This run uses the ASAP7 PDK with modified .lib files. The gates' delay, capacitance and power values were changed, so the results differ from those of the original ASAP7. The other PDK files (.lef, .gds, wire RC) are unchanged.

### src/rtl/div_issue_ctrl_if.sv
// -----------------------------------------------------------------------------
// div_issue_ctrl_if
// Issue-side and writeback-side handshake bundle for div_issue_ctrl.
//   in_valid/in_ready   : op handshake from the issue stage
//   in_funct3           : RV32M funct3 (1xx = divide family)
//   in_rs1/in_rs2/in_rd : dividend, divisor, destination register
//   out_valid/out_ready : result handshake towards writeback
//   out_data/out_rd     : result value and its destination register
// Modport slave is taken by the divider front end, master by its environment.
// -----------------------------------------------------------------------------
interface div_issue_ctrl_if #(
    parameter int XLEN = 32
) ();
    logic            in_valid;
    logic            in_ready;
    logic [2:0]      in_funct3;
    logic [XLEN-1:0] in_rs1;
    logic [XLEN-1:0] in_rs2;
    logic [4:0]      in_rd;
    logic            out_valid;
    logic            out_ready;
    logic [XLEN-1:0] out_data;
    logic [4:0]      out_rd;

    modport master (
        output in_valid, in_funct3, in_rs1, in_rs2, in_rd, out_ready,
        input  in_ready, out_valid, out_data, out_rd
    );

    modport slave (
        input  in_valid, in_funct3, in_rs1, in_rs2, in_rd, out_ready,
        output in_ready, out_valid, out_data, out_rd
    );
endinterface

### src/rtl/div_issue_ctrl.sv
// -----------------------------------------------------------------------------
// div_issue_ctrl
// Execute-stage front end for RV32M DIV/DIVU/REM/REMU. Decodes signedness,
// resolves divide-by-zero and signed overflow locally, sends magnitudes to an
// iterative divider core with a fixed latency (no done flag), applies the sign
// fix-up, selects quotient or remainder and holds the result for writeback.
//
// Ports:
//   clk, rst     : clock, synchronous active-high reset
//   io (slave)   : issue handshake (in_*) and writeback handshake (out_*)
//   flush        : kill the in-flight op (no effect while idle)
//   core_start   : one-cycle start pulse to the divider core
//   core_a/b     : dividend/divisor magnitudes, stable while the core works
//   core_q/r     : core quotient/remainder magnitudes
//   busy         : high whenever an op is in flight; stalls the pipeline
//
// Optional macro DIV_RESULT_CACHE_EN: remember the last core-computed result so
// a repeated rs1/rs2/signedness (DIV followed by REM) skips the core.
// -----------------------------------------------------------------------------
module div_issue_ctrl #(
    parameter int XLEN         = 32,
    parameter int CORE_LATENCY = 32,
    parameter int CNT_W        = 6
) (
    input  logic            clk,
    input  logic            rst,
    div_issue_ctrl_if.slave io,
    input  logic            flush,
    output logic            core_start,
    output logic [XLEN-1:0] core_a,
    output logic [XLEN-1:0] core_b,
    input  logic [XLEN-1:0] core_q,
    input  logic [XLEN-1:0] core_r,
    output logic            busy
);
    localparam logic [1:0] ST_IDLE    = 2'd0;
    localparam logic [1:0] ST_RUN     = 2'd1;
    localparam logic [1:0] ST_SPECIAL = 2'd2;
    localparam logic [1:0] ST_DONE    = 2'd3;

    localparam logic [XLEN-1:0]  INT_MIN  = {1'b1, {(XLEN-1){1'b0}}};
    localparam logic [CNT_W-1:0] CNT_LAST = CNT_W'(CORE_LATENCY);

    function automatic logic [XLEN-1:0] neg_if(input logic [XLEN-1:0] v, input logic neg);
        return neg ? -v : v;
    endfunction

    logic [1:0]       state_q, state_d;
    logic [CNT_W-1:0] cnt_q, cnt_d;
    logic             rem_q, rem_d;
    logic             neg1_q, neg1_d;
    logic             neg2_q, neg2_d;
    logic [4:0]       rd_q, rd_d;
    logic [XLEN-1:0]  res_q, res_d;
    logic [XLEN-1:0]  a_q, a_d;
    logic [XLEN-1:0]  b_q, b_d;

    logic            accept, in_sgn, in_neg1, in_neg2;
    logic            div_zero, ovf, special, capture;
    logic [XLEN-1:0] spec_res, fix_q, fix_r;
    logic            cache_hit;
    logic [XLEN-1:0] hit_res;

    assign accept   = io.in_valid && (state_q == ST_IDLE) && io.in_funct3[2];
    assign in_sgn   = ~io.in_funct3[0];
    assign in_neg1  = in_sgn & io.in_rs1[XLEN-1];
    assign in_neg2  = in_sgn & io.in_rs2[XLEN-1];
    assign div_zero = (io.in_rs2 == '0);
    assign ovf      = in_sgn && (io.in_rs1 == INT_MIN) && (io.in_rs2 == '1);
    assign special  = div_zero | ovf;

    // Div-by-zero: q = all ones, r = dividend. Overflow: q = INT_MIN, r = 0.
    always_comb begin
        spec_res = '0;
        if (io.in_funct3[1]) spec_res = div_zero ? io.in_rs1 : '0;
        else                 spec_res = div_zero ? '1 : INT_MIN;
    end

    // Quotient sign is the XOR of operand signs; remainder follows the dividend.
    assign fix_q   = neg_if(core_q, neg1_q ^ neg2_q);
    assign fix_r   = neg_if(core_r, neg1_q);
    assign capture = (state_q == ST_RUN) && !flush && (cnt_q == CNT_LAST);

`ifdef DIV_RESULT_CACHE_EN
    logic [XLEN-1:0] pend_rs1_q, pend_rs1_d, pend_rs2_q, pend_rs2_d;
    logic            pend_sgn_q, pend_sgn_d;
    logic            cache_vld_q, cache_vld_d;
    logic [XLEN-1:0] cache_rs1_q, cache_rs1_d, cache_rs2_q, cache_rs2_d;
    logic            cache_sgn_q, cache_sgn_d;
    logic [XLEN-1:0] cache_quo_q, cache_quo_d, cache_rem_q, cache_rem_d;

    assign cache_hit = cache_vld_q && (io.in_rs1 == cache_rs1_q) &&
                       (io.in_rs2 == cache_rs2_q) && (in_sgn == cache_sgn_q);
    assign hit_res   = io.in_funct3[1] ? cache_rem_q : cache_quo_q;

    always_comb begin
        pend_rs1_d  = pend_rs1_q;
        pend_rs2_d  = pend_rs2_q;
        pend_sgn_d  = pend_sgn_q;
        cache_vld_d = cache_vld_q;
        cache_rs1_d = cache_rs1_q;
        cache_rs2_d = cache_rs2_q;
        cache_sgn_d = cache_sgn_q;
        cache_quo_d = cache_quo_q;
        cache_rem_d = cache_rem_q;
        if (accept && !special && !cache_hit) begin
            pend_rs1_d = io.in_rs1;
            pend_rs2_d = io.in_rs2;
            pend_sgn_d = in_sgn;
        end
        if (capture) begin
            cache_vld_d = 1'b1;
            cache_rs1_d = pend_rs1_q;
            cache_rs2_d = pend_rs2_q;
            cache_sgn_d = pend_sgn_q;
            cache_quo_d = fix_q;
            cache_rem_d = fix_r;
        end else if ((state_q == ST_RUN) && flush) begin
            cache_vld_d = 1'b0;
        end
    end

    always_ff @(posedge clk) begin
        if (rst) cache_vld_q <= 1'b0;
        else     cache_vld_q <= cache_vld_d;
    end

    always_ff @(posedge clk) begin
        pend_rs1_q  <= pend_rs1_d;
        pend_rs2_q  <= pend_rs2_d;
        pend_sgn_q  <= pend_sgn_d;
        cache_rs1_q <= cache_rs1_d;
        cache_rs2_q <= cache_rs2_d;
        cache_sgn_q <= cache_sgn_d;
        cache_quo_q <= cache_quo_d;
        cache_rem_q <= cache_rem_d;
    end
`else
    assign cache_hit = 1'b0;
    assign hit_res   = '0;
`endif

    always_comb begin
        state_d = state_q;
        cnt_d   = cnt_q;
        rem_d   = rem_q;
        neg1_d  = neg1_q;
        neg2_d  = neg2_q;
        rd_d    = rd_q;
        res_d   = res_q;
        a_d     = a_q;
        b_d     = b_q;
        case (state_q)
            ST_IDLE: begin
                if (accept) begin
                    rd_d   = io.in_rd;
                    rem_d  = io.in_funct3[1];
                    neg1_d = in_neg1;
                    neg2_d = in_neg2;
                    cnt_d  = '0;
                    if (special) begin
                        res_d   = spec_res;
                        state_d = ST_SPECIAL;
                    end else if (cache_hit) begin
                        // Cached result reuses the one-cycle special path.
                        res_d   = hit_res;
                        state_d = ST_SPECIAL;
                    end else begin
                        a_d     = neg_if(io.in_rs1, in_neg1);
                        b_d     = neg_if(io.in_rs2, in_neg2);
                        state_d = ST_RUN;
                    end
                end
            end
            ST_RUN: begin
                if (flush) begin
                    state_d = ST_IDLE;
                end else if (cnt_q == CNT_LAST) begin
                    res_d   = rem_q ? fix_r : fix_q;
                    state_d = ST_DONE;
                end else begin
                    cnt_d = cnt_q + 1'b1;
                end
            end
            ST_SPECIAL: state_d = flush ? ST_IDLE : ST_DONE;
            default: begin
                if (flush || io.out_ready) state_d = ST_IDLE;
            end
        endcase
    end

    always_ff @(posedge clk) begin
        if (rst) begin
            state_q <= ST_IDLE;
            cnt_q   <= '0;
            rd_q    <= '0;
            res_q   <= '0;
            a_q     <= '0;
            b_q     <= '0;
        end else begin
            state_q <= state_d;
            cnt_q   <= cnt_d;
            rd_q    <= rd_d;
            res_q   <= res_d;
            a_q     <= a_d;
            b_q     <= b_d;
        end
    end

    always_ff @(posedge clk) begin
        rem_q  <= rem_d;
        neg1_q <= neg1_d;
        neg2_q <= neg2_d;
    end

    // The counter only passes through zero on the first RUN cycle, so the
    // start pulse cannot repeat while the core is working.
    assign core_start   = (state_q == ST_RUN) && (cnt_q == '0);
    assign core_a       = a_q;
    assign core_b       = b_q;
    assign io.in_ready  = (state_q == ST_IDLE);
    assign busy         = (state_q != ST_IDLE);
    assign io.out_valid = (state_q == ST_DONE);
    assign io.out_data  = res_q;
    assign io.out_rd    = rd_q;
endmodule

### src/flat_wrapper.sv
// flat-port wrapper written by rule: the top's interface ports become plain ports
module div_issue_ctrl_flat 
#(
    parameter int XLEN         = 32,
    parameter int CORE_LATENCY = 32,
    parameter int CNT_W        = 6
)
  (clk, rst, flush, core_start, core_a, core_b, core_q, core_r, busy, io_in_valid, io_in_funct3, io_in_rs1, io_in_rs2, io_in_rd, io_out_ready, io_in_ready, io_out_valid, io_out_data, io_out_rd);
  div_issue_ctrl_if #(.XLEN(XLEN)) io_i ();
  input  logic clk;
  input  logic rst;
  input  logic flush;
  output logic core_start;
  output logic [XLEN-1:0] core_a;
  output logic [XLEN-1:0] core_b;
  input  logic [XLEN-1:0] core_q;
  input  logic [XLEN-1:0] core_r;
  output logic busy;
  input wire logic [$bits(io_i.in_valid)-1:0] io_in_valid;
  input wire logic [$bits(io_i.in_funct3)-1:0] io_in_funct3;
  input wire logic [$bits(io_i.in_rs1)-1:0] io_in_rs1;
  input wire logic [$bits(io_i.in_rs2)-1:0] io_in_rs2;
  input wire logic [$bits(io_i.in_rd)-1:0] io_in_rd;
  input wire logic [$bits(io_i.out_ready)-1:0] io_out_ready;
  output wire logic [$bits(io_i.in_ready)-1:0] io_in_ready;
  output wire logic [$bits(io_i.out_valid)-1:0] io_out_valid;
  output wire logic [$bits(io_i.out_data)-1:0] io_out_data;
  output wire logic [$bits(io_i.out_rd)-1:0] io_out_rd;
  assign io_i.in_valid = io_in_valid;
  assign io_i.in_funct3 = io_in_funct3;
  assign io_i.in_rs1 = io_in_rs1;
  assign io_i.in_rs2 = io_in_rs2;
  assign io_i.in_rd = io_in_rd;
  assign io_i.out_ready = io_out_ready;
  assign io_in_ready = io_i.in_ready;
  assign io_out_valid = io_i.out_valid;
  assign io_out_data = io_i.out_data;
  assign io_out_rd = io_i.out_rd;
  div_issue_ctrl #(.XLEN(XLEN), .CORE_LATENCY(CORE_LATENCY), .CNT_W(CNT_W)) u_core (.clk(clk), .rst(rst), .io(io_i), .flush(flush), .core_start(core_start), .core_a(core_a), .core_b(core_b), .core_q(core_q), .core_r(core_r), .busy(busy));
endmodule
### config.mk
export PLATFORM = asap7
export DESIGN_NAME = div_issue_ctrl_flat
export DESIGN_NICKNAME = d
export VERILOG_FILES = /design/src/rtl/div_issue_ctrl_if.sv /design/src/rtl/div_issue_ctrl.sv /design/src/flat_wrapper.sv
export SDC_FILE = /design/constraint.sdc
export NUM_CORES = 1
export LEC_CHECK = 0
export BUFFER_PORTS_ARGS = -buffer_cell BUFx4_ASAP7_75t_R
export CAP_MARGIN = 40
export CELL_PAD_IN_SITES_DETAIL_PLACEMENT = 1
export CELL_PAD_IN_SITES_GLOBAL_PLACEMENT = 1
export CORE_MARGIN = 1
export CORE_UTILIZATION = 43
export CORNER = WC
export DETAILED_ROUTE_END_ITERATION = 10
export MAX_ROUTING_LAYER = M5
export PLACE_DENSITY_LB_ADDON = 0.1
export SLEW_MARGIN = 20
export SYNTH_ARGS = -nofsm -noshare
export SYNTH_HDL_FRONTEND = slang
export SYNTH_SLANG_ARGS = --single-unit
export WC_NLDM_LIB_FILES = /design/modified/asap7sc7p5t_AO_RVT_SS_nldm_211120.lib /design/modified/asap7sc7p5t_INVBUF_RVT_SS_nldm_220122.lib /design/modified/asap7sc7p5t_OA_RVT_SS_nldm_211120.lib /design/modified/asap7sc7p5t_SIMPLE_RVT_SS_nldm_211120.lib /design/modified/asap7sc7p5t_SEQ_RVT_SS_nldm_220123.lib
### constraint.sdc
# times in ps, capacitances in fF
create_clock -name clk -period 450 [get_ports clk]
set_input_delay 0 -clock clk [delete_from_list [all_inputs] [get_ports clk]]
set_output_delay 0 -clock clk [all_outputs]
set_load 1 [all_outputs]
### asap7_excerpts/config.mk
# Excerpt of asap7/config.mk
# A value set with ?= is a default, which the design's own settings replace.
export DONT_USE_CELLS          = *x1p*_ASAP7* *xp*_ASAP7*
export DONT_USE_CELLS          += SDF* ICG*
export IO_PLACER_H             ?= M4
export IO_PLACER_V             ?= M5
export MIN_ROUTING_LAYER       ?= M2
export MIN_CLK_ROUTING_LAYER   ?= M4
export MAX_ROUTING_LAYER       ?= M7
### asap7_excerpts/tech.lef
# Excerpt of asap7/lef/asap7_tech_1x_201209.lef
LAYER M2
  TYPE ROUTING ;
  DIRECTION HORIZONTAL ;
  WIDTH 0.018 ;
  PITCH 0.045 0.036 ;
END M2
LAYER M3
  TYPE ROUTING ;
  DIRECTION VERTICAL ;
  PITCH 0.036 ;
  WIDTH 0.018 ;
END M3
LAYER M4
  TYPE ROUTING ;
  DIRECTION HORIZONTAL ;
  PITCH 0.048 ;
  WIDTH 0.024 ;
END M4
LAYER M5
  TYPE ROUTING ;
  DIRECTION VERTICAL ;
  PITCH 0.048 ;
  WIDTH 0.024 ;
END M5
LAYER M6
  TYPE ROUTING ;
  DIRECTION HORIZONTAL ;
  PITCH 0.064 ;
  WIDTH 0.032 ;
END M6
LAYER M7
  TYPE ROUTING ;
  DIRECTION VERTICAL ;
  PITCH 0.064 ;
  WIDTH 0.032 ;
  TYPE ROUTING ;
  DIRECTION VERTICAL ;
END M7
# Excerpt of asap7/lef/asap7sc7p5t_28_R_1x_220121a.lef
SITE asap7sc7p5t
  CLASS CORE ;
  SIZE 0.054 BY 0.270 ;
END asap7sc7p5t
### asap7_excerpts/setRC.tcl
# Excerpt of asap7/setRC.tcl
# Resistance in kohm and capacitance in fF, per um of wire. Final timing uses extracted values instead.
set_layer_rc -layer M2 -resistance 4.62311E-02 -capacitance 1.84542E-01
set_layer_rc -layer M3 -resistance 3.63251E-02 -capacitance 1.53955E-01
set_layer_rc -layer M4 -resistance 2.03083E-02 -capacitance 1.89434E-01
set_layer_rc -layer M5 -resistance 1.93005E-02 -capacitance 1.71593E-01
set_layer_rc -layer M6 -resistance 1.18619E-02 -capacitance 1.76146E-01
set_layer_rc -layer M7 -resistance 1.25311E-02 -capacitance 1.47030E-01
set_wire_rc -signal -resistance 3.23151E-02 -capacitance 1.73323E-01
set_wire_rc -clock -resistance 5.13971E-02 -capacitance 1.44549E-01
### asap7_excerpts/modified/cells.lib
/* modified .lib (not the original values) */
/* Excerpt of the modified library that the flow read. Cells: for some kinds of gate, the type with
   the most instances after synthesis of the first run. It also covers part of the worst setup path
   after synthesis of the first run. Some of that path's arcs have their delay table, with only the
   index points near the path's slews and loads. Where several tables fit an arc's edges, the
   slowest sets its delay; tables that set no delay on this path are left out. Further tables are
   examples, with their first few index points only. All files have the units and conditions of the
   first. Everything else is left out. */
/* /design/modified/asap7sc7p5t_AO_RVT_SS_nldm_211120.lib (modified) */
library (asap7sc7p5t_AO_RVT_SS_nldm_211120) {
  delay_model : table_lookup;
  capacitive_load_unit (1,ff);
  leakage_power_unit : "1pW";
  time_unit : "1ps";
  voltage_unit : "1V";
  nom_voltage : 0.63;
  lu_table_template (delay_template_7x7_x1) {
    variable_1 : input_net_transition;
    variable_2 : total_output_net_capacitance;
  }
  cell (AO21x1_ASAP7_75t_R) {
    area : 0.08748;
    leakage_power () {
      value : 1818.95;
    }
    pin (Y) {
      direction : output;
      function : "(A1 * A2) + (B)";
      timing () {
        related_pin : "A2";
        timing_sense : positive_unate;
        timing_type : combinational;
        cell_fall (delay_template_7x7_x1) {
          index_1 ("20, 40");
          index_2 ("0.72, 1.44, 2.88");
          values ( \
            "26.1611, 29.821, 36.1458", \
            "30.7618, 34.3732, 40.7145" \
          );
        }
      }
    }
    pin (A1) {
      direction : input;
      capacitance : 0.365299;
      rise_capacitance : 0.365299;
      fall_capacitance : 0.360013;
    }
    pin (A2) {
      direction : input;
      capacitance : 0.375059;
      rise_capacitance : 0.37489;
      fall_capacitance : 0.375059;
    }
    pin (B) {
      direction : input;
      capacitance : 0.37569;
      rise_capacitance : 0.372992;
      fall_capacitance : 0.37569;
    }
  }
}
/* /design/modified/asap7sc7p5t_INVBUF_RVT_SS_nldm_220122.lib (modified) */
library (asap7sc7p5t_INVBUF_RVT_SS_nldm_211120) {
  lu_table_template (delay_template_7x7_x1) {
    variable_1 : input_net_transition;
    variable_2 : total_output_net_capacitance;
  }
  cell (BUFx2_ASAP7_75t_R) {
    area : 0.0729;
    leakage_power () {
      value : 2696.84;
    }
    pin (Y) {
      direction : output;
      function : "A";
    }
    pin (A) {
      direction : input;
      capacitance : 0.42546;
      rise_capacitance : 0.42546;
      fall_capacitance : 0.425355;
    }
  }
  cell (BUFx6f_ASAP7_75t_R) {
    area : 0.1458;
    pin (Y) {
      direction : output;
      function : "A";
      timing () {
        related_pin : "A";
        timing_sense : positive_unate;
        timing_type : combinational;
        cell_fall (delay_template_7x7_x1) {
          index_1 ("5, 10, 20");
          index_2 ("2.88, 5.76");
          values ( \
            "22.4973, 25.7439", \
            "24.3121, 27.4974", \
            "27.6559, 30.9048" \
          );
        }
      }
    }
    pin (A) {
      direction : input;
      capacitance : 0.940162;
      rise_capacitance : 0.940162;
      fall_capacitance : 0.939137;
    }
  }
  cell (INVx1_ASAP7_75t_R) {
    area : 0.04374;
    leakage_power () {
      value : 735.444;
    }
    pin (Y) {
      direction : output;
      function : "!A";
      timing () {
        related_pin : "A";
        timing_sense : negative_unate;
        timing_type : combinational;
        cell_rise (delay_template_7x7_x1) {
          index_1 ("5, 10");
          index_2 ("0.72, 1.44");
          values ( \
            "9.24051, 13.5997", \
            "10.8861, 15.2753" \
          );
        }
      }
    }
    pin (A) {
      direction : input;
      capacitance : 0.486163;
      rise_capacitance : 0.486163;
      fall_capacitance : 0.485614;
    }
  }
}
/* /design/modified/asap7sc7p5t_OA_RVT_SS_nldm_211120.lib (modified) */
library (asap7sc7p5t_OA_RVT_SS_nldm_211120) {
  lu_table_template (delay_template_7x7_x1) {
    variable_1 : input_net_transition;
    variable_2 : total_output_net_capacitance;
  }
  power_lut_template (power_template_7x7_x1) {
    variable_1 : input_transition_time;
    variable_2 : total_output_net_capacitance;
  }
  cell (OA211x2_ASAP7_75t_R) {
    area : 0.11664;
    leakage_power () {
      value : 1661.09;
    }
    pin (Y) {
      direction : output;
      function : "(A1 * B * C) + (A2 * B * C)";
      timing () {
        related_pin : "B";
        timing_sense : positive_unate;
        timing_type : combinational;
        when : "(A1 * A2 * C)";
        cell_fall (delay_template_7x7_x1) {
          index_1 ("5, 10, 20, 40");
          index_2 ("1.44, 2.88");
          values ( \
            "34.239, 38.2742", \
            "35.3398, 39.3862", \
            "37.4215, 41.4662", \
            "41.9873, 46.0294" \
          );
        }
      }
      internal_power () {
        related_pin : "C";
        when : "(!A1 * A2 * B)";
        rise_power (power_template_7x7_x1) {
          index_1 ("5, 10");
          index_2 ("1.44, 2.88");
          values ( \
            "0.138436, 0.142064", \
            "0.137785, 0.141423" \
          );
        }
      }
    }
    pin (A1) {
      direction : input;
      capacitance : 0.371065;
      rise_capacitance : 0.369044;
      fall_capacitance : 0.371065;
    }
    pin (A2) {
      direction : input;
      capacitance : 0.39475;
      rise_capacitance : 0.39475;
      fall_capacitance : 0.394381;
    }
    pin (B) {
      direction : input;
      capacitance : 0.299252;
      rise_capacitance : 0.299252;
      fall_capacitance : 0.295147;
    }
    pin (C) {
      direction : input;
      capacitance : 0.307628;
      rise_capacitance : 0.307628;
      fall_capacitance : 0.301981;
    }
  }
}
/* /design/modified/asap7sc7p5t_SIMPLE_RVT_SS_nldm_211120.lib (modified) */
library (asap7sc7p5t_SIMPLE_RVT_SS_nldm_211120) {
  lu_table_template (delay_template_7x7_x1) {
    variable_1 : input_net_transition;
    variable_2 : total_output_net_capacitance;
  }
  power_lut_template (power_template_7x7_x1) {
    variable_1 : input_transition_time;
    variable_2 : total_output_net_capacitance;
  }
  cell (AND2x2_ASAP7_75t_R) {
    area : 0.08748;
    leakage_power () {
      value : 1964.86;
    }
    pin (Y) {
      direction : output;
      function : "(A * B)";
      timing () {
        related_pin : "A";
        timing_sense : positive_unate;
        timing_type : combinational;
        cell_rise (delay_template_7x7_x1) {
          index_1 ("5, 10");
          index_2 ("1.44, 2.88, 5.76");
          values ( \
            "18.6989, 22.4482, 29.0519", \
            "19.6411, 23.3886, 29.9969" \
          );
        }
      }
    }
    pin (A) {
      direction : input;
      capacitance : 0.331147;
      rise_capacitance : 0.331147;
      fall_capacitance : 0.323494;
    }
    pin (B) {
      direction : input;
      capacitance : 0.362887;
      rise_capacitance : 0.362517;
      fall_capacitance : 0.362887;
    }
  }
  cell (NAND2x1_ASAP7_75t_R) {
    area : 0.08748;
    leakage_power () {
      value : 907.711;
    }
    pin (Y) {
      direction : output;
      function : "(!A) + (!B)";
      timing () {
        related_pin : "A";
        timing_sense : negative_unate;
        timing_type : combinational;
        cell_rise (delay_template_7x7_x1) {
          index_1 ("5, 10, 20");
          index_2 ("0.72, 1.44");
          values ( \
            "9.96349, 13.1228", \
            "11.0579, 14.2443", \
            "13.4127, 16.5797" \
          );
        }
      }
    }
    pin (A) {
      direction : input;
      capacitance : 0.804662;
      rise_capacitance : 0.804662;
      fall_capacitance : 0.776405;
    }
    pin (B) {
      direction : input;
      capacitance : 0.804266;
      rise_capacitance : 0.804186;
      fall_capacitance : 0.804266;
    }
  }
  cell (NOR2x1_ASAP7_75t_R) {
    area : 0.08748;
    leakage_power () {
      value : 2055.85;
    }
    pin (Y) {
      direction : output;
      function : "(!A * !B)";
      timing () {
        related_pin : "A";
        timing_sense : negative_unate;
        timing_type : combinational;
        cell_rise (delay_template_7x7_x1) {
          index_1 ("5, 10, 20");
          index_2 ("0.72, 1.44, 2.88");
          values ( \
            "14.9208, 19.8964, 29.739", \
            "16.6672, 21.6797, 31.5628", \
            "19.6904, 24.7403, 34.6835" \
          );
        }
      }
    }
    pin (A) {
      direction : input;
      capacitance : 0.911999;
      rise_capacitance : 0.885699;
      fall_capacitance : 0.911999;
    }
    pin (B) {
      direction : input;
      capacitance : 0.926984;
      rise_capacitance : 0.926984;
      fall_capacitance : 0.925313;
    }
  }
  cell (OR3x1_ASAP7_75t_R) {
    area : 0.08748;
    leakage_power () {
      value : 997.444;
    }
    pin (Y) {
      direction : output;
      function : "(A) + (B) + (C)";
      timing () {
        related_pin : "A";
        timing_sense : positive_unate;
        timing_type : combinational;
        cell_fall (delay_template_7x7_x1) {
          index_1 ("10, 20, 40, 80");
          index_2 ("0.72, 1.44, 2.88, 5.76");
          values ( \
            "29.5292, 33.5082, 40.0124, 51.1646", \
            "31.1232, 35.1012, 41.5958, 52.7641", \
            "35.1147, 39.068, 45.5664, 56.7322", \
            "41.8949, 46.1814, 52.827, 64.1136" \
          );
        }
      }
    }
    pin (A) {
      direction : input;
      capacitance : 0.42836;
      rise_capacitance : 0.42836;
      fall_capacitance : 0.427782;
    }
    pin (B) {
      direction : input;
      capacitance : 0.398504;
      rise_capacitance : 0.393361;
      fall_capacitance : 0.398504;
    }
    pin (C) {
      direction : input;
      capacitance : 0.398911;
      rise_capacitance : 0.391942;
      fall_capacitance : 0.398911;
    }
  }
  cell (XNOR2x2_ASAP7_75t_R) {
    area : 0.16038;
    leakage_power () {
      value : 3607.96;
    }
    pin (Y) {
      direction : output;
      function : "(A * B) + (!A * !B)";
      timing () {
        related_pin : "A";
        timing_sense : positive_unate;
        timing_type : combinational;
        when : "B";
        cell_rise (delay_template_7x7_x1) {
          index_1 ("5, 10, 20");
          index_2 ("1.44, 2.88, 5.76");
          values ( \
            "26.103, 30.9203, 39.2438", \
            "27.1863, 32.0053, 40.3296", \
            "29.3214, 34.1315, 42.4584" \
          );
        }
      }
      internal_power () {
        related_pin : "B";
        when : "!A";
        rise_power (power_template_7x7_x1) {
          index_1 ("5, 10, 20");
          index_2 ("1.44, 2.88, 5.76");
          values ( \
            "0.292247, 0.296417, 0.300453", \
            "0.289573, 0.293655, 0.297707", \
            "0.286935, 0.291041, 0.295113" \
          );
        }
      }
    }
    pin (A) {
      direction : input;
      capacitance : 0.739797;
      rise_capacitance : 0.739129;
      fall_capacitance : 0.739797;
    }
    pin (B) {
      direction : input;
      capacitance : 0.704209;
      rise_capacitance : 0.704209;
      fall_capacitance : 0.634391;
    }
  }
}
/* /design/modified/asap7sc7p5t_SEQ_RVT_SS_nldm_220123.lib (modified) */
library (asap7sc7p5t_SEQ_RVT_SS_nldm_220123) {
  lu_table_template (delay_template_7x7) {
    variable_1 : input_net_transition;
    variable_2 : total_output_net_capacitance;
  }
  power_lut_template (passive_power_template_7x1) {
    variable_1 : input_transition_time;
  }
  cell (DFFHQNx1_ASAP7_75t_R) {
    area : 0.2916;
    leakage_power () {
      value : 3368.62;
    }
    pin (QN) {
      direction : output;
      function : "IQN";
      timing () {
        related_pin : "CLK";
        timing_sense : non_unate;
        timing_type : rising_edge;
        cell_rise (delay_template_7x7) {
          index_1 ("5, 10");
          index_2 ("0.72, 1.44, 2.88");
          values ( \
            "39.9582, 44.3901, 51.6471", \
            "41.0063, 45.4352, 52.6956" \
          );
        }
      }
    }
    pin (CLK) {
      direction : input;
      capacitance : 0.384109;
      rise_capacitance : 0.384048;
      fall_capacitance : 0.384109;
      internal_power () {
        when : "(!D * !QN)";
        fall_power (passive_power_template_7x1) {
          index_1 ("5, 10");
          values ( \
            "0.324937, 0.323423" \
          );
        }
      }
    }
    pin (D) {
      direction : input;
      capacitance : 0.451264;
      rise_capacitance : 0.451264;
      fall_capacitance : 0.446045;
    }
    ff (IQN,IQNN) {
      clocked_on : "CLK";
      next_state : "!D";
    }
  }
}
Results with the modified .lib:
=== Use of the excerpt's cells after synthesis of the first run ===
{| class="wikitable"
|+ Instances and area
! cell type !! number !! total area (um2)
|-
| BUFx2 || 123 || 8.967
|-
| INVx1 || 121 || 5.293
|-
| DFFHQNx1 || 112 || 32.659
|-
| OA211x2 || 103 || 12.014
|-
| XNOR2x2 || 95 || 15.236
|-
| NAND2x1 || 87 || 7.611
|-
| OR3x1 || 70 || 6.124
|-
| AO21x1 || 39 || 3.412
|-
| AND2x2 || 32 || 2.799
|-
| NOR2x1 || 14 || 1.225
|-
| BUFx6f || 13 || 1.895
|-
| other types (20) || 345 || 37.135
|-
| all cells || 1154 || 134.369
|}

=== Cell delays on the worst setup path before layout of the first run ===
Ideal clock, no wire load.

* Kind: input to register
* Input arrival: 0.0 ps

{| class="wikitable"
|+ Arc by arc
! cell type !! arc !! transitions !! input transition (ps) !! load (fF) !! cell delay (ps) !! arrival at the output (ps)
|-
| OR4x1 || D to Y || fall to fall || 0.0 || 1.62 || 45.7 || 45.7
|-
| OR4x1 || D to Y || fall to fall || 23.0 || 3.09 || 56.0 || 101.7
|-
| OR4x1 || B to Y || fall to fall || 33.3 || 3.26 || 55.8 || 157.5
|-
| OR3x1 || A to Y || fall to fall || 34.5 || 2.66 || 43.5 || 201.0
|-
| AO21x1 || A2 to Y || fall to fall || 27.2 || 0.94 || 28.9 || 230.0
|-
| BUFx6f || A to Y || fall to fall || 14.0 || 4.25 || 27.2 || 257.1
|-
| BUFx6f || A to Y || fall to fall || 13.9 || 4.02 || 26.9 || 284.0
|-
| OR3x1 || A to Y || fall to fall || 13.6 || 0.30 || 27.8 || 311.8
|-
| OA211x2 || B to Y || fall to fall || 10.5 || 0.94 || 34.0 || 345.8
|-
| BUFx6f || A to Y || fall to fall || 14.3 || 0.45 || 23.0 || 368.8
|}

* Arrival time: 368.8 ps
* Data required time: 445.5 ps
* Slack: 76.6 ps

Results with the modified .lib:
==> results of run 1 <==
-- layout by cell type, fill, tap and decap left out, types with 6 or more instances in the layout --
| cell type | synthesis | final |
|---|---|---|
| AND4x1 | 10 | 10 |
| AOI21x1 | 27 | 27 |
| NAND2x1 | 87 | 87 |
| AND2x2 | 32 | 32 |
| DFFHQNx1 | 112 | 112 |
| BUFx4 | 0 | 254 |
| OR2x2 | 41 | 41 |
| BUFx3 | 27 | 12 |
| INVx1 | 121 | 120 |
| AO21x1 | 39 | 39 |
| OA211x2 | 103 | 103 |
| BUFx2 | 123 | 216 |
| OAI21x1 | 21 | 21 |
| OR4x1 | 44 | 44 |
| NOR2x1 | 14 | 14 |
| AND3x1 | 27 | 27 |
| OR5x1 | 17 | 17 |
| OA21x2 | 93 | 93 |
| OR3x1 | 70 | 70 |
| XNOR2x2 | 95 | 95 |
| OA31x2 | 6 | 6 |
| XOR2x2 | 13 | 13 |
-- cells by family (layout without fill, tap and decap cells) --
| group | after synthesis | in the layout | share of synthesized area |
|---|---|---|---|
| simple gates | 348 | 348 | 0.2390 |
| compound gates | 302 | 302 | 0.2512 |
| flops | 112 | 112 | 0.2431 |
| buf+inv | 284 | 612 | 0.1378 |
| xor+xnor | 108 | 108 | 0.1289 |
-- registers in the layout, indices dropped and copies added, names as in the netlist --
name,cells
u_core.core_a,32
u_core.core_b,32
u_core.io.out_data,32
u_core.cnt_q,6
u_core.io.out_rd,5
u_core.state_q,2
u_core.neg1_q,1
u_core.neg2_q,1
u_core.rem_q,1
-- final cells by class --
class | instances | area (um^2) | share of cell area
inverters | 121 | 5.307 | 0.03134
flip-flops and latches | 112 | 32.66 | 0.1929
well taps | 130 | 3.791 | 0.02239
clock buffers | 15 | 2.070 | 0.01223
repair buffers | 476 | 42.31 | 0.2499
multi-input cells | 758 | 83.19 | 0.4913
-- power by group through the flow --
stage	logic [mW]	registers, mW	clock network (mW)
after floorplan	0.263	0.201	0
after global placement	0.337	0.203	0
after detailed placement	0.338	0.204	0
after CTS	0.372	0.196	0.151
after global routing	0.393	0.197	0.157
final	0.375	0.196	0.149
-- stage by stage --
step | cell area [um^2] | utilization | instances | hold WS, ps
final | 169.3 | 0.5481 | 1612 | 6.749
after global routing | 169.3 | 0.5481 | 1612 | 0.2050
after CTS | 167.3 | 0.5415 | 1584 | 0.06377
after detailed placement | 151.6 | 0.4907 | 1382 | 45.81
after global placement | 151.6 | 0.4907 | 1382 | 46.57
after floorplan | 134.4 | - | 1154 | 11.94
-- final timing paths --
| check | endpoint | start |
|---|---|---|
| setup reg to reg | u_core.io.out_data[28] | u_core.neg1_q |
| hold / removal | u_core.core_b[23] | io_in_rs2[23] |
| hold reg to reg | u_core.cnt_q[4] | u_core.cnt_q[4] |
| setup / recovery | u_core.io.out_data[28] | u_core.neg1_q |
-- critical path, stage by stage, from the launching register on --
cell and delay, ps:
DFFHQNx1 63, XOR2x2 87, OA31x2 55, OR3x1 22, XNOR2x2 42, OR2x2 24, OA211x2 33, BUFx2 27
AOI21x1 12, BUFx2 26
-- per-layer routing --
| layer | track usage | share of wire |
|---|---|---|
| M2 | 0.2657 | 0.39 |
| M3 | 0.2468 | 0.50 |
| M4 | 0.01850 | 0.068 |
| M5 | 0.03169 | 0.036 |
| M6 | - | 0 |
| M7 | - | 0 |
==> results.py, run 1 <==
metrics = {
    "grt": {
        "grt_pass1_vias": 10911,
        "grt_overflow": 0,
        "grt_usage": 0.1518,
        "grt_pass1_wl_um": 5746,
        "grt_max_degree": 51,
    },
    "place": {
        "dp_slack_ps": 44.73,
        "globalplace.congestion": 0.5914,
        "dp_hpwl_um": 2822,
        "numPortBuffers": 245,
    },
    "floorplanning": {
        "coreArea_um2": 309.0,
        "die_area_um2": 387.2,
        "row_count": 65,
        "io_pins": 246,
        "start_util": 0.4349,
        "die_w_um": 19.68,
        "die_h_um": 19.68,
    },
    "sta": {
        "setup_viol": 0,
        "rsz0062_at_grt": "no",
        "fin_ws_ps": 43.68,
        "post-route-min-period_ps": 406.3,
        "tightest_slew_ps": 192.1,
        "slew-limit-headroom": 0.3997,
        "slew_viol_final": 0,
        "finClkSkew_ps": 6.008,
        "hold_viol_final": 0,
        "fin_crit_sh": 0.9029,
        "finalSetupTns_ps": 0,
        "fmax_mhz": 2461,
    },
    "power": {
        "worst_ir_drop_vdd_uv": 1866,
        "p_clk_frac": 0.207,
        "share_comb_of_total_power": 0.520,
        "power_switching_mw": 0.2219,
        "seq_power_share": 0.273,
        "p_leak_nw": 2572,
        "internal_power_mw": 0.4960,
        "finalPower_mw": 0.7205,
        "switching_share": 0.3080,
        "power_density_mw_per_mm2": 4255,
    },
    "clocking": {
        "ctsHoldBuffers": 187,
        "clk_latency_ps": 93,
        "cts_tree": "built",
        "clock_sinks": 112,
        "clkSlewWorstSetupHoldPaths_ps": 43,
        "clock-root-buffer": "BUFx4",
        "cts_setup_buffers": 0,
        "clockBufferDepth": 2,
        "numCtsBuffers": 9,
        "h-tree-depth": 3,
        "cts_resized": 0,
    },
    "synth": {
        "syn_inst": 1154,
        "ys_warn_count": 1,
        "syn_area_um2": 134.4,
        "yosysUniqueCellTypes": 31,
        "ys_ff_latch": 112,
        "synth_common_cells": "BUFx2, INVx1, DFFHQNx1",
        "synthFlopType": "DFFHQNx1",
        "syn_avg_cell_area_um2": 0.1164,
        "synth_top_area_cell": "DFFHQNx1",
        "synth.most_common_cell": "BUFx2",
        "seq_area_frac_synth": 0.2431,
        "syn_nets": 1295,
        "synthArstFlopShare": 0,
        "yosys.area.top_type_share": 0.2431,
        "netlist_top_cells_area": "DFFHQNx1, XNOR2x2, OA211x2, OA21x2, BUFx2",
    },
    "setup_path": {
        "ff2ff_path_depth": 9,
        "critical_path_arrival_ps": 488,
        "rrSetupSlack_ps": 44,
        "required_ps": 532,
        "critPathLaunchType": "flop",
        "crit_type": "flop to flop",
        "end_kind": "flop",
        "cp_max_fo": 28,
    },
    "routing": {
        "drtIter0Drc": 194,
        "vias_per_cell": 7.145,
        "route.detailed.drc": 0,
        "wirelength_m2_um": 1499,
        "drtPass1Iterations": 4,
        "wl_m3_um": 1934,
        "wl_per_cell_um": 2.379,
        "routed-wl-m4_um": 262,
        "vias": 11517,
        "ant_nets": 0,
        "drt_wl_total_um": 3835,
    },
    "cells_and_area": {
        "drive_gt1_frac": 0.5924,
        "nets": 1619,
        "diodes": 0,
        "num-fill-cells": 2373,
        "syn_to_final_growth_pct": 26.02,
    },
    "min_path": {
        "hold_depth": 5,
        "hold_path.class": "input port to flop",
    },
    "run": {
        "maxCapViolCount": 0,
    },
    "status": {
        "status": "complete, no violations",
    },
}
No activity file was read; power rests on OpenSTA's default activity.
==> run 2: changes to the inputs <==
REMOVE_ABC_BUFFERS = 1   (was not set)
Results with the modified .lib:
==> run 2 against run 1 <==
Global-route usage is 0.41 points higher; setup slack worse by 6.8 ps; clock skew is 0.66 ps higher; via count is 0.32% higher; worst hold slack worse by 2.6 ps; critical path depth stayed put; cell count is 0.81% higher; clock power is 8% lower.
==> results.py, run 2 (synthesized netlist as in run 1, its figures left out) <==
metrics = {
    "sta": {
        "finClkSkew_ps": 6.664,
        "hold_viol_final": 0,
        "setup_viol": 0,
        "rsz0062_at_grt": "no",
        "fmax_mhz": 2421,
        "fin_crit_sh": 0.9180,
        "tightest_slew_ps": 239.9,
        "slew_viol_final": 0,
        "slew-limit-headroom": 0.2504,
        "post-route-min-period_ps": 413.1,
    },
    "cells_and_area": {
        "layout_common_cells": "BUFx4, BUFx2, INVx1",
        "final_core_util": 0.5505,
        "nets": 1631,
        "fin_area_um2": 170.1,
        "syn_to_final_growth_pct": 26.58,
        "drive_gt1_frac": 0.5960,
        "final_common_cell": "BUFx4",
        "diodes": 0,
    },
    "clocking": {
        "clockBufferDepth": 2,
        "ctsHoldBuffers": 212,
        "h-tree-depth": 3,
        "cts_setup_buffers": 0,
        "clock-root-buffer": "BUFx4",
        "cts_tree": "built",
        "clk_latency_ps": 95,
        "clock_sinks": 112,
        "clkSlewWorstSetupHoldPaths_ps": 44,
        "numCtsBuffers": 9,
        "cts_resized": 0,
    },
    "setup_path": {
        "crit_type": "flop to flop",
        "critical_path_arrival_ps": 494,
        "end_kind": "flop",
        "critPathLaunchType": "flop",
        "cp_max_fo": 27,
        "required_ps": 531,
    },
    "floorplanning": {
        "coreArea_um2": 309.0,
        "io_pins": 246,
        "die_w_um": 19.68,
        "die_area_um2": 387.2,
        "start_util": 0.4349,
        "die_h_um": 19.68,
        "row_count": 65,
    },
    "power": {
        "seq_power_share": 0.275,
        "switching_share": 0.3191,
        "p_leak_nw": 2585,
        "power_switching_mw": 0.2273,
        "p_clk_frac": 0.193,
        "internal_power_mw": 0.4824,
        "worst_ir_drop_vdd_uv": 1841,
        "power_density_mw_per_mm2": 4188,
        "share_comb_of_total_power": 0.532,
    },
    "grt": {
        "grt_pass1_vias": 10968,
        "m2_usage": 0.2819,
        "use_m3": 0.2402,
        "grt_busiest_layer": "M2",
        "grt_pass1_wl_um": 5918,
        "grt_max_degree": 50,
        "grt_overflow": 0,
        "grt_usage": 0.1559,
        "grt_use_m4": 0.02872,
    },
    "place": {
        "numPortBuffers": 245,
        "globalplace.congestion": 0.6338,
        "dp_hpwl_um": 2821,
        "placed_area_um2": 151.6,
    },
    "routing": {
        "ant_nets": 0,
        "wl_per_cell_um": 2.378,
        "routed-wl-m4_um": 274,
        "drtIter0Drc": 193,
        "wirelength_m2_um": 1620,
        "wl_m3_um": 1820,
        "vias": 11554,
        "route.detailed.drc": 0,
        "drt_wl_total_um": 3864,
        "vias_per_cell": 7.110,
        "drtPass1Iterations": 3,
    },
    "min_path": {
        "hold_path.class": "input port to flop",
    },
    "status": {
        "status": "complete, no violations",
    },
    "run": {
        "maxCapViolCount": 0,
    },
}
-- run 2: changes by cell type in the layout (fill, tap and decap cells not counted) --
| cell | delta |
|---|---|
| BUFx2 | +12 |
| BUFx10 | -2 |
| INVx6 | +2 |
| BUFx4f | -1 |
| INVx3 | +1 |
| INVx5 | +1 |
-- run 2: area by class of cell --
| class | instances | area [um^2] |
|---|---|---|
| clock buffer | 12 | 1.545 |
| timing repair buffer | 488 | 43.19 |
| tap | 130 | 3.791 |
| fill | 2357 | 138.9 |
| sequential | 112 | 32.66 |
| clock inverter | 4 | 0.4082 |
| multi-input combinational | 758 | 83.19 |
| inverter | 121 | 5.307 |
-- run 2: worst paths after layout --
check | start | endpoint | slack [ps] | depth (start not counted)
max | u_core.state_q[1] | u_core.io.out_data[18] | 37 | 9
min reg2reg | u_core.cnt_q[4] | u_core.cnt_q[4] | 56 | 2
min | io_in_rs2[14] | u_core.core_b[14] | 4 | 5
max reg2reg | u_core.state_q[1] | u_core.io.out_data[18] | 37 | 9
-- run 2: metal layers --
metal	part of all wire	vias up
M1	-	4549
M2	0.42	6274
M3	0.47	588
M4	0.071	143
M5	0.038	0
M6	0	0
M7	0	-
-- run 2: critical path, stage by stage (launching register included) --
cell and delay, ps:
DFFHQNx1 82, AND4x1 39, BUFx2 28, AOI21x1 19, AO21x1 48, AO21x1 32
BUFx3 49, OR3x1 52, OAI22x1 17, BUFx2 27
-- run 2: power by group through the flow --
stage	Sequential (mW)	Clock [mW]	Combinational, mW
floorplan	0.205	0	0.223
global placement	0.203	0	0.337
global route	0.197	0.145	0.398
finish	0.196	0.137	0.379
CTS	0.196	0.139	0.377
detailed placement	0.203	0	0.339
-- run 2: metrics by stage --
| stage | hold WS (ps) | total power, mW | instances | worst slack, ps | setup TNS, ps |
|---|---|---|---|---|---|
| after floorplan | -4.526 | 0.4275 | 991 | -127.5 | -6790 |
| after global placement | 45.28 | 0.5406 | 1382 | 36.43 | 0 |
| after detailed placement | 47.17 | 0.5421 | 1382 | 31.35 | 0 |
| after CTS | 0.06675 | 0.7112 | 1610 | 38.82 | 0 |
| after global routing | -0.7408 | 0.7401 | 1625 | 22.84 | 0 |
| final | 4.178 | 0.7123 | 1625 | 36.88 | 0 |
==> run 3: changes to the inputs <==
CORE_MARGIN = 1.2   (was 1)
RECOVER_POWER = 100   (was not set)
Results with the modified .lib:
==> run 3 against run 2 <==
Register-to-register slack improved by 18 ps; critical path depth grew 4; final area decreased by 0.78%; die area is 4.1% higher; flip-flop and latch count did not move; cell count decreased by 0.74%; routed wire length down 0.83%; power down 3.6%; count of clock-buffer cells in the layout did not move; utilization is 0.42 points higher; clock skew up 0.18 ps; critical endpoint is now u_core.io.out_data[15]; largest cell class unchanged.
==> results.py, run 3 (synthesized netlist as in run 1, its figures left out) <==
metrics = {
    "clocking": {
        "cts_resized": 0,
        "clk_latency_ps": 94,
        "numCtsBuffers": 9,
        "clockBufferDepth": 2,
        "h-tree-depth": 3,
        "cts_tree": "built",
        "clock_sinks": 112,
        "clkSlewWorstSetupHoldPaths_ps": 43,
        "clock-root-buffer": "BUFx4",
    },
    "floorplanning": {
        "start_util": 0.4417,
        "die_w_um": 20.08,
        "row_count": 64,
        "coreArea_um2": 304.2,
        "die_area_um2": 403.1,
        "io_pins": 246,
        "die_h_um": 20.08,
    },
    "cells_and_area": {
        "nets": 1621,
        "syn_to_final_growth_pct": 25.60,
        "num-fill-cells": 2359,
        "layout_common_cells": "BUFx4, BUFx2, INVx1",
        "drive_gt1_frac": 0.5933,
        "final_core_util": 0.5548,
        "diodes": 0,
        "final_common_cell": "BUFx4",
    },
    "sta": {
        "tightest_slew_ps": 194.1,
        "slew_viol_final": 0,
        "fin_crit_sh": 0.8920,
        "hold_viol_final": 0,
        "slew-limit-headroom": 0.3936,
        "fmax_mhz": 2491,
        "finalSetupTns_ps": 0,
        "finClkSkew_ps": 6.840,
        "setup_viol": 0,
        "rsz0062_at_grt": "no",
        "post-route-min-period_ps": 401.4,
    },
    "routing": {
        "drtIter0Drc": 222,
        "ant_nets": 0,
        "vias_per_cell": 7.109,
        "drtPass1Iterations": 4,
        "route.detailed.drc": 0,
        "drt_wl_total_um": 3832,
        "wl_per_cell_um": 2.376,
        "vias": 11467,
    },
    "setup_path": {
        "crit_path_top_delay_cell": "OR5x1",
        "cp_max_fo": 16,
        "r2r-end": "u_core.io.out_data[28]",
        "critPathLaunchType": "input port",
        "crit_path_frequent_cell": "BUFx2",
        "required_ps": 529,
        "ff2ff_path_depth": 9,
        "reg2reg_from": "u_core.neg1_q",
        "crit_type": "input port to flop",
        "critical-path-max-stage-delay_ps": 78,
        "critical_path_arrival_ps": 480,
        "rrSetupSlack_ps": 55,
        "path_cells": "BUFx2, BUFx2, BUFx4, OR5x1, OR5x1, NOR2x1, AND3x1, BUFx6f, OAI21x1, OA211x2, BUFx2, AOI21x1, BUFx2",
        "end_kind": "flop",
    },
    "power": {
        "power_density_mw_per_mm2": 4069,
        "p_leak_nw": 2545,
        "finalPower_mw": 0.6867,
        "worst_ir_drop_vdd_uv": 1514,
    },
    "grt": {
        "m2_usage": 0.2552,
        "grt_pass1_wl_um": 5809,
        "use_m3": 0.2234,
        "grt_busiest_layer": "M2",
        "grt_usage": 0.1445,
        "grt_overflow": 0,
        "grt_max_degree": 47,
        "grt_pass1_vias": 10832,
        "grt_use_m4": 0.02572,
    },
    "status": {
        "status": "complete, no violations",
    },
    "min_path": {
        "min_to": "u_core.core_a[13]",
        "hold_path.class": "input port to flop",
        "min_from": "io_in_rs1[13]",
        "hold_depth": 5,
    },
    "place": {
        "globalplace.congestion": 0.6276,
        "dp_hpwl_um": 2849,
        "numPortBuffers": 245,
    },
    "run": {
        "maxCapViolCount": 0,
    },
}
==> run 3: worst max-delay path: cells and delay by family <==
kind | cells | cell delay [ps]
compound gates | 3 | 66
buf+inv | 6 | 186
simple gates | 4 | 223
==> run 3: worst max-delay path by stage <==
| stage | startpoint | to |
|---|---|---|
| 6_report | io_in_rs2[1] | u_core.io.out_data[15] |
| 5_1_grt | u_core.neg1_q | u_core.io.out_data[28] |
| 4_1_cts | u_core.neg1_q | u_core.io.out_data[28] |
| 3_5_place_dp | io_in_rs1[1] | u_core.core_a[19] |
| 3_3_place_gp | io_in_rs1[1] | u_core.core_a[21] |
| 2_1_floorplan | io_in_rs1[1] | u_core.core_a[31] |
==> run 3: repair_timing <==
| item | CTS | global route |
|---|---|---|
| setup buffers | 0 | 0 |
| endpoints found under the setup margin | 0 | 0 |
| hold endpoints to repair | 111 | 20 |
| hold buffers | 196 | 21 |
==> run 3: layer usage <==
| metal | wire, um | vias to the layer above | part of all wire |
|---|---|---|---|
| M6 | 0 | 0 | 0 |
| M3 | 1817 | 582 | 0.47 |
| M2 | 1578 | 6206 | 0.41 |
| M4 | 269 | 150 | 0.070 |
| M5 | 167 | 0 | 0.044 |
| M1 | - | 4529 | - |
| M7 | 0 | - | 0 |
==> run 3: power breakdown <==
part | leakage, nW | total, mW | switching (mW) | internal (mW)
registers | 320 | 0.196 | 0.00706 | 0.189
logic | 2190 | 0.376 | 0.146 | 0.229
clock network | 31.5 | 0.114 | 0.0713 | 0.0429
==> run 3: through the flow <==
step / setup slack (ps) / hold WS (ps) / instance area, um^2 / cells
floorplan: -127.5 / -4.526 / 121.1 / 991
finish: 48.59 / 4.596 / 168.8 / 1613
detailed placement: 24.35 / 46.23 / 151.6 / 1380
global route: 37.11 / -1.035 / 168.8 / 1613
CTS: 54.15 / 0.1963 / 167.4 / 1592
global placement: 32.20 / 45.65 / 151.6 / 1380
==> run 3: cell type report <==
| class | count | area, um^2 | share of cell area |
|---|---|---|---|
| Clock inverter | 4 | 0.3645 | 0.002160 |
| Timing Repair Buffer | 478 | 42.37 | 0.2511 |
| Multi-Input combinational cell | 758 | 83.19 | 0.4930 |
| Clock buffer | 12 | 1.137 | 0.006739 |
| Tap cell | 128 | 3.732 | 0.02212 |
| Inverter | 121 | 5.307 | 0.03145 |
| Sequential cell | 112 | 32.66 | 0.1935 |
